## src/rtl/bpsk_symbol_feeder.sv

```systemverilog
// Byte FIFO fed by a UART receiver, serialised LSB first into fixed-length
// BPSK symbols with an optional NRZ-M differential encoding.
module bpsk_symbol_feeder #(
  parameter int CLOCK_FREQ  = 12_000_000,
  parameter int SYMBOL_RATE = 1_200_000,
  parameter int FIFO_DEPTH  = 16,
  parameter int DIFF_ENC    = 0
) (
  input  logic                          clk,
  input  logic                          n_rst,
  input  logic [7:0]                    rx_data,
  input  logic                          rx_ready,
  output logic                          rx_done,
  input  logic                          enable,
  input  logic                          clr_ovf,
  output logic                          sym_bit,
  output logic                          sym_valid,
  output logic                          sym_strobe,
  output logic [$clog2(FIFO_DEPTH):0]   fifo_count,
  output logic                          overflow,
  output logic                          state_dbg
);
  localparam int SYM_CNT = CLOCK_FREQ / SYMBOL_RATE - 1;
  localparam int SCW     = (SYM_CNT > 0) ? $clog2(SYM_CNT + 1) : 1;
  localparam int AW      = $clog2(FIFO_DEPTH);
  localparam logic [SCW-1:0] SYM_LAST = SCW'(SYM_CNT);
  localparam logic [AW:0]    DEPTH    = (AW + 1)'(FIFO_DEPTH);

  localparam logic [0:0] IDLE  = 1'b0;
  localparam logic [0:0] SHIFT = 1'b1;

  logic [7:0]     mem_q [FIFO_DEPTH];
  logic [AW-1:0]  wr_ptr_q, wr_ptr_d, rd_ptr_q, rd_ptr_d;
  logic [AW:0]    count_q, count_d;
  logic [0:0]     state_q, state_d;
  logic [6:0]     sh_q, sh_d;
  logic [2:0]     bit_cnt_q, bit_cnt_d;
  logic [SCW-1:0] sym_cnt_q, sym_cnt_d;
  logic           sym_bit_q, sym_bit_d;
  logic           sym_valid_q, sym_valid_d;
  logic           sym_strobe_q, sym_strobe_d;
  logic           rx_done_q, rx_done_d;
  logic           ovf_q, ovf_d;

  logic       full, push, pop, avail, load, adv, next_bit;
  logic [7:0] head;

  assign full = (count_q == DEPTH);
  assign push = rx_ready & ~rx_done_q & ~full;
  // A byte written on the previous edge is not offered to the reader until
  // one cycle later, so an idle feeder starts two edges after capture.
  assign avail = (count_q > {{AW{1'b0}}, rx_done_q});
  assign head  = mem_q[rd_ptr_q];

  always_comb begin
    rx_done_d = push;
    ovf_d     = (ovf_q & ~clr_ovf) | (rx_ready & full & ~rx_done_q);
    wr_ptr_d  = push ? wr_ptr_q + 1'b1 : wr_ptr_q;
    rd_ptr_d  = pop ? rd_ptr_q + 1'b1 : rd_ptr_q;
    count_d   = count_q;
    case ({push, pop})
      2'b10:   count_d = count_q + 1'b1;
      2'b01:   count_d = count_q - 1'b1;
      default: count_d = count_q;
    endcase
  end

  always_comb begin
    state_d      = state_q;
    sh_d         = sh_q;
    bit_cnt_d    = bit_cnt_q;
    sym_cnt_d    = sym_cnt_q;
    sym_bit_d    = sym_bit_q;
    sym_valid_d  = sym_valid_q;
    sym_strobe_d = 1'b0;
    pop          = 1'b0;
    load         = 1'b0;
    adv          = 1'b0;
    next_bit     = 1'b0;
    case (state_q)
      IDLE: load = enable & avail;
      default: begin
        if (sym_cnt_q == SYM_LAST) begin
          if (bit_cnt_q != 3'd7) begin
            adv = 1'b1;
          end else if (enable && avail) begin
            load = 1'b1;
          end else begin
            state_d     = IDLE;
            sym_valid_d = 1'b0;
          end
        end else begin
          sym_cnt_d = sym_cnt_q + 1'b1;
        end
      end
    endcase
    if (load) begin
      pop          = 1'b1;
      state_d      = SHIFT;
      sh_d         = head[7:1];
      bit_cnt_d    = 3'd0;
      sym_cnt_d    = '0;
      sym_valid_d  = 1'b1;
      sym_strobe_d = 1'b1;
      next_bit     = head[0];
    end
    if (adv) begin
      sh_d         = {1'b0, sh_q[6:1]};
      bit_cnt_d    = bit_cnt_q + 1'b1;
      sym_cnt_d    = '0;
      sym_strobe_d = 1'b1;
      next_bit     = sh_q[0];
    end
    // NRZ-M: the previous symbol persists across bytes and idle gaps.
    if (load || adv) sym_bit_d = (DIFF_ENC != 0) ? (sym_bit_q ^ next_bit) : next_bit;
  end

  always_ff @(posedge clk) begin
    if (push) mem_q[wr_ptr_q] <= rx_data;
  end

  always_ff @(posedge clk or negedge n_rst) begin
    if (!n_rst) begin
      wr_ptr_q     <= '0;
      rd_ptr_q     <= '0;
      count_q      <= '0;
      state_q      <= IDLE;
      sh_q         <= '0;
      bit_cnt_q    <= '0;
      sym_cnt_q    <= '0;
      sym_bit_q    <= 1'b0;
      sym_valid_q  <= 1'b0;
      sym_strobe_q <= 1'b0;
      rx_done_q    <= 1'b0;
      ovf_q        <= 1'b0;
    end else begin
      wr_ptr_q     <= wr_ptr_d;
      rd_ptr_q     <= rd_ptr_d;
      count_q      <= count_d;
      state_q      <= state_d;
      sh_q         <= sh_d;
      bit_cnt_q    <= bit_cnt_d;
      sym_cnt_q    <= sym_cnt_d;
      sym_bit_q    <= sym_bit_d;
      sym_valid_q  <= sym_valid_d;
      sym_strobe_q <= sym_strobe_d;
      rx_done_q    <= rx_done_d;
      ovf_q        <= ovf_d;
    end
  end

  assign rx_done    = rx_done_q;
  assign sym_bit    = sym_bit_q;
  assign sym_valid  = sym_valid_q;
  assign sym_strobe = sym_strobe_q;
  assign fifo_count = count_q;
  assign overflow   = ovf_q;
  assign state_dbg  = state_q;
endmodule

```

## config.mk

```make
export PLATFORM = asap7
export DESIGN_NAME = bpsk_symbol_feeder
export DESIGN_NICKNAME = d
export VERILOG_FILES = /design/src/rtl/bpsk_symbol_feeder.sv
export SDC_FILE = /design/constraint.sdc
export NUM_CORES = 1
export LEC_CHECK = 0
export ABC_AREA = 1
export BUFFER_PORTS_ARGS = -buffer_cell BUFx4_ASAP7_75t_R
export CAP_MARGIN = 20
export CELL_PAD_IN_SITES_DETAIL_PLACEMENT = 0
export CELL_PAD_IN_SITES_GLOBAL_PLACEMENT = 2
export CORE_MARGIN = 1.5
export CORE_UTILIZATION = 42
export CORNER = WC
export CTS_CLUSTER_DIAMETER = 10
export DETAILED_ROUTE_END_ITERATION = 10
export HOLD_SLACK_MARGIN = 3.0
export PLACE_DENSITY_LB_ADDON = 0.1
export SLEW_MARGIN = 10
export SYNTH_ARGS = -nofsm -noshare
export SYNTH_HDL_FRONTEND = slang
export SYNTH_SLANG_ARGS = --single-unit
```

## constraint.sdc

```tcl
# times in ps, capacitances in fF
create_clock -name clk -period 600 [get_ports clk]
set_input_delay 30 -clock clk [delete_from_list [all_inputs] [get_ports clk]]
set_output_delay 30 -clock clk [all_outputs]
set_load 10 [all_outputs]
```

==> results.sh, run 1 <==
export IMPL_outcome="finished clean"
export IMPL_cts_hold_buf=27
export IMPL_coreArea_um2=265
export IMPL_startpoint_type="flip-flop"
export IMPL_synth_comb_area_leader="compound AO/OA/AOI/OAI gates"
export IMPL_maxSlewViolCount=0
export IMPL_clkSinkCount=161
export IMPL_ys_warn_count=1
export IMPL_synthXorXnorAreaFrac_pct=1.14
export IMPL_endpoint="fifo_count[4]"
export IMPL_grt_pass1_vias=6494
export IMPL_end_kind="flip-flop"
export IMPL_yosysTopAreaCell="DFFHQNx1"
export IMPL_grt_overflow_total=0
export IMPL_instances_no_fill=1045
export IMPL_cp_num_buf_inv=2
export IMPL_setup_slack_ps=58.2
export IMPL_drtAntennaViolNets=0
export IMPL_worstMarginPinSlew_ps=230
export IMPL_wl_um=2430
export IMPL_initial_core_util_pct=42.5
export IMPL_crit_fanout=5
export IMPL_synth_simple_area_share_pct=19.6
export IMPL_maxCapViolCount=0
export IMPL_min_period_ps=542
export IMPL_yosysSeqAreaShare_pct=44.2
export IMPL_grt_start_max_net_pins=35
export IMPL_r2r_slack_ps=58
export IMPL_power_density_mw_per_mm2=9130
export IMPL_r2r_start="sym_cnt_q[1]"
export IMPL_slowest_delay_ps=117
export IMPL_cp_arrival_ps=635
export IMPL_crit_start="sym_cnt_q[1]"
export IMPL_cts_buffers=17
export IMPL_max_slew_margin_pct=28.2
export IMPL_cp_top_family="simple AND/OR/NAND/NOR gates"
export IMPL_row_count=60
export IMPL_use_m4_pct=1.75
export IMPL_r2r_end="fifo_count[4]"
export IMPL_use_m2_pct=20.5
export IMPL_hold_viol_final=0
export IMPL_synth_compound_area_share_pct=26.6
export IMPL_htreeDepth=4
export IMPL_syn_area_um2=113
export IMPL_post_place_ws_ps=63.5
export IMPL_clock_root_buffer="BUFx4"
export IMPL_nFillCells=1324
export IMPL_track_usage_pct=8.03
export IMPL_cp_num_cells=11
export IMPL_timing_fmax_mhz=1850
export IMPL_fin_setup_tns_ps=0
export IMPL_dieArea_um2=375
export IMPL_firstDrtPassIters=3
export IMPL_netlist_instances=845
export IMPL_busiest_layer="M2"
export IMPL_setup_viol=0
export IMPL_clk_latency_ps=126
export IMPL_fin_skew_ps=9.84
export IMPL_min_path_type="in2reg"
export IMPL_dpl_hpwl_um=1570
export IMPL_slowest_stage="DFFASRHQNx1"
export IMPL_synth_distinct_cells=36
export IMPL_synth_top_area_share_pct=33.1
export IMPL_nets=926
export IMPL_area_growth_pct=11.2
export IMPL_diodes=0
export IMPL_dp_cells=986
export IMPL_synth_seq_cells=161
export IMPL_die_w_um=19.4
export IMPL_r2r_worst_path_cells=11
export IMPL_crit_type="reg2reg"
export IMPL_hold_depth=4
export IMPL_die_y_um=19.4
export IMPL_fin_crit_sh_pct=90.3
export IMPL_gp_congestion=0.549
export IMPL_worstPathCellList="AND2x2 -> NAND2x1 -> OAI21x1 -> NAND3x1 -> INVx1 -> FAx1 -> INVx1 -> NAND2x1 -> AND2x2 -> AOI21x1 -> NOR2x1"
export IMPL_p_total_mw=1.14
export IMPL_grt_first_pass_wirelength_um=3690
export IMPL_worstPathRequired_ps=693
export IMPL_via_count=7381
export IMPL_cts_setup_buffers=0
export IMPL_synthAdderAreaFrac_pct=0.181
export IMPL_grt_util_m3_pct=15.6
export IMPL_ys_top_cells_by_area="DFFHQNx1, AO21x1, NOR2x1"
export IMPL_cts_resized=0
export IMPL_avgRoutedWirePerCell_um=2.32
export IMPL_avgSynthCellArea_um2=0.133
export IMPL_post_route_util_pct=47.3
export IMPL_drt_iter0_drc=142
export IMPL_drc_errors=0
export IMPL_cts_tree="done"
export IMPL_irDropWorstVdd_v=0.00416
export IMPL_clk_pin_slew_ps=27
export IMPL_final_layout_size_suffix_gt1_share_pct=16.5
export IMPL_rsz0062_at_grt="no"
export IMPL_p_leak_nw=1360
export IMPL_routed_via_density=7.06
export IMPL_io_pins=24
export IMPL_portBuffers=23
export IMPL_clockBufferDepth=2
[synth_stat cells (all sizes together)]
library cell / number
DFFASRHQN: 33
OR3: 18
BUF: 48
AND3: 9
AO32: 1
AO21: 190
XOR2: 7
TIEHI: 1
DFFHQN: 128
AOI21: 23
XNOR2: 1
OAI22: 2
OAI21: 24
NOR2: 159
NAND2: 35
AO22: 10
NOR3: 3
AND2: 9
AOI221: 10
OA21: 10
AOI22: 20
INV: 100
AO221: 1
FA: 1
NAND3: 2
[layout make-up]
type,instances,area (um2),share of cell area [%]
timing repair buffer,64,5.37,4.28
tie,33,1.44,1.15
clock buffer,24,5.60,4.47
clock inverter,8,1.47,1.18
sequential,161,49.8,39.8
inverter,100,4.52,3.61
tap,120,3.50,2.79
multi-input combinational,535,53.6,42.7
[cell usage in the layout, fill, tap and decap left out, types with 10 or more instances in the layout]
master,Yosys,layout
BUFx2,30,40
OR3x1,14,14
DFFASRHQNx1,33,33
DFFHQNx1,128,128
AOI22x1,20,20
TIEHIx1,1,33
BUFx10,0,18
OA21x2,10,10
AOI21x1,23,23
AO21x1,189,189
BUFx4,0,24
OAI21x1,24,24
NOR2x2,16,16
NAND2x1,34,34
NOR2x1,143,143
INVx1,94,93
AOI221x1,10,10
AO22x1,10,10
[where the power goes]
group / internal, mW / total (mW) / switching (mW)
clock: 0.163 / 0.268 / 0.105
sequential: 0.441 / 0.525 / 0.0829
combinational: 0.181 / 0.351 / 0.169
total: 0.786 / 1.14 / 0.357
[logic make-up after synthesis]
group | after synthesis
AOI/OAI and AO/OA | 291
and+or+nand+nor | 235
DFF | 161
buffers and inverters | 148
xor gates and xnor gates | 8
adders and majority gates | 1
other | 1
[worst reg2reg max path: stages (launching register included)]
cell,delay [ps]
DFFASRHQNx1,117
AND2x2,50
NAND2x1,22
OAI21x1,35
NAND3x1,56
INVx1,33
FAx1,60
INVx1,36
NAND2x1,33
AND2x2,35
AOI21x1,15
NOR2x1,18
[flip-flops by register name, summed over array words and instances, names as in the netlist]
name,cells
sh_q,7
sym_strobe,1
bit_cnt_q,3
sym_valid,1
rx_done,1
sym_cnt_q,4
sym_bit,1
state_dbg,1
rd_ptr_q,4
wr_ptr_q,4
mem_q,128
fifo_count,5
overflow,1
[worst min-delay path by stage]
| stage | start | slack, ps | endpoint |
|---|---|---|---|
| floorplan | n_rst | 2 | bit_cnt_q[0] |
| global placement | n_rst | 61 | sym_strobe |
| detailed placement | n_rst | 61 | bit_cnt_q[2] |
| CTS | rx_ready | 9 | overflow |
| global route | rx_ready | 7 | overflow |
| finish | rx_ready | 13 | overflow |
[routing by layer]
layer | up-vias | routed length (um)
M1 | 2875 | -
M2 | 4119 | 1060
M3 | 357 | 1140
M4 | 30 | 192
M5 | 0 | 28
M6 | 0 | 0
M7 | - | 0
[metrics by stage]
step,hold WS (ps),area (um2)
floorplan,1.75,114
global placement,61.5,116
detailed placement,61.5,116
CTS,9.05,125
global route,6.97,125
finish,12.7,125
Note: power is estimated with default switching activity, not from simulation.
==> run 2: changes to the inputs <==
--- a/config.mk
+++ b/config.mk
@@ -17,6 +17,7 @@
 export DETAILED_ROUTE_END_ITERATION = 10
 export HOLD_SLACK_MARGIN = 3.0
 export PLACE_DENSITY_LB_ADDON = 0.1
+export RECOVER_POWER = 100
 export SLEW_MARGIN = 10
 export SYNTH_ARGS = -nofsm -noshare
 export SYNTH_HDL_FRONTEND = slang
==> results.sh, run 2 (same netlist as run 1, synthesis figures left out) <==
export IMPL_wl_um=2430
export IMPL_portBuffers=23
export IMPL_p_leak_nw=1340
export IMPL_htreeDepth=4
export IMPL_timing_fmax_mhz=1820
export IMPL_end_kind="flip-flop"
export IMPL_startpoint_type="flip-flop"
export IMPL_fin_setup_tns_ps=0
export IMPL_routed_wl_m4_um=188
export IMPL_setup_viol=0
export IMPL_cts_resized=0
export IMPL_clock_root_buffer="BUFx4"
export IMPL_firstDrtPassIters=3
export IMPL_whs_ps=12.7
export IMPL_grt_overflow_total=0
export IMPL_clk_latency_ps=126
export IMPL_avgRoutedWirePerCell_um=2.32
export IMPL_worstMarginPinSlew_ps=230
export IMPL_track_usage_pct=8.03
export IMPL_routed_via_density=7.07
export IMPL_largest_register="mem_q"
export IMPL_dp_cells=986
export IMPL_dieArea_um2=375
export IMPL_grt_start_max_net_pins=35
export IMPL_initial_core_util_pct=42.5
export IMPL_routed_wl_m3_um=1140
export IMPL_nFillCells=1334
export IMPL_routedLengthm2_um=1070
export IMPL_min_path_type="in2reg"
export IMPL_drt_iter0_drc=142
export IMPL_clk_pin_slew_ps=27
export IMPL_io_pins=24
export IMPL_grt_pass1_vias=6494
export IMPL_area_growth_pct=10.7
export IMPL_die_y_um=19.4
export IMPL_crit_type="reg2reg"
export IMPL_setup_slack_ps=49.6
export IMPL_gp_congestion=0.549
export IMPL_crit_fanout=16
export IMPL_largest_reg_flops=128
export IMPL_grt_first_pass_wirelength_um=3690
export IMPL_row_count=60
export IMPL_cts_buffers=17
export IMPL_drc_errors=0
export IMPL_cts_tree="done"
export IMPL_layout_cells_most_common="AO21x1"
export IMPL_instances_no_fill=1045
export IMPL_finalInstanceArea_um2=125
export IMPL_max_slew_margin_pct=28.1
export IMPL_hold_viol_final=0
export IMPL_fin_crit_sh_pct=91.7
export IMPL_coreArea_um2=265
export IMPL_nets=926
export IMPL_worstPathRequired_ps=701
export IMPL_maxSlewViolCount=0
export IMPL_cp_arrival_ps=651
export IMPL_outcome="finished clean"
export IMPL_dpl_hpwl_um=1570
export IMPL_die_w_um=19.4
export IMPL_power_density_mw_per_mm2=9140
export IMPL_clockBufferDepth=2
export IMPL_rsz0062_at_grt="no"
export IMPL_min_period_ps=550
export IMPL_drtAntennaViolNets=0
export IMPL_post_route_util_pct=47.1
export IMPL_placed_area_um2=116
export IMPL_fin_skew_ps=9.84
export IMPL_diodes=0
export IMPL_clkSinkCount=161
export IMPL_p_total_mw=1.14
export IMPL_maxCapViolCount=0
export IMPL_irDropWorstVdd_v=0.00399
export IMPL_final_cell_mix="AO21x1, NOR2x1, DFFHQNx1"
export IMPL_post_place_ws_ps=63.5
export IMPL_via_count=7391
export IMPL_final_layout_size_suffix_gt1_share_pct=15.6
==> run 2: cell types whose count changed in the layout (fill, tap and decap cells not counted), moves of 2 or more <==
cell   change
OR3x1      +4
INVx2      -2
BUFx2     +10
BUFx4     -10
INVx1      +3
OR3x2      -4
==> run 2: worst paths after layout <==
| path | to | slack (ps) | cells past startpoint | from |
|---|---|---|---|---|
| worst max register to register | mem_q[12][3] | 50 | 8 | fifo_count[4] |
| min in group asynchronous | bit_cnt_q[2] | 21 | 4 | n_rst |
| worst min-delay path | overflow | 13 | 4 | rx_ready |
| worst min register to register | bit_cnt_q[1] | 98 | 1 | bit_cnt_q[1] |
| max in group asynchronous | sh_q[6] | 515 | 4 | n_rst |
| worst max-delay path | mem_q[12][3] | 50 | 8 | fifo_count[4] |
==> run 2: layout make-up <==
| type | instances | area [um2] | share of cell area [%] |
|---|---|---|---|
| Clock buffer | 24 | 5.60 | 4.49 |
| Clock inverter | 8 | 1.47 | 1.18 |
| Inverter | 100 | 4.43 | 3.55 |
| Multi-Input combinational cell | 535 | 53.4 | 42.8 |
| Sequential cell | 161 | 49.8 | 40.0 |
| Tap cell | 120 | 3.50 | 2.81 |
| Tie cell | 33 | 1.44 | 1.16 |
| Timing Repair Buffer | 64 | 5.07 | 4.07 |
==> run 2: what timing repair did <==
| item | 4_1_cts | 5_1_grt |
|---|---|---|
| endpoints found under the hold margin | 164 | 0 |
| hold buffers | 27 | 0 |
| setup buffers | 0 | 0 |
==> run 2: critical path, stage by stage, from the launching register on <==
cell and delay, ps:
DFFASRHQNx1 115, INVx1 62, NAND3x2 21, OAI21x1 29, BUFx2 58, OR3x1 81, NOR2x2 90, NOR2x1 29
AO21x1 30
==> run 2: metal layers <==
| layer | share of wire, % | track usage [%] | vias to the layer above |
|---|---|---|---|
| M2 | 44 | 20.5 | 4131 |
| M1 | - | - | 2875 |
| M7 | 0 | 0 | - |
| M3 | 47 | 15.6 | 355 |
| M6 | 0 | 0 | 0 |
| M4 | 7.7 | 1.75 | 30 |
| M5 | 1.2 | 1.49 | 0 |
==> run 2: report_power, final <==
group	leakage (nW)	internal (mW)	switching, mW
logic	723	0.178	0.169
registers	485	0.441	0.0820
clock network	133	0.163	0.105
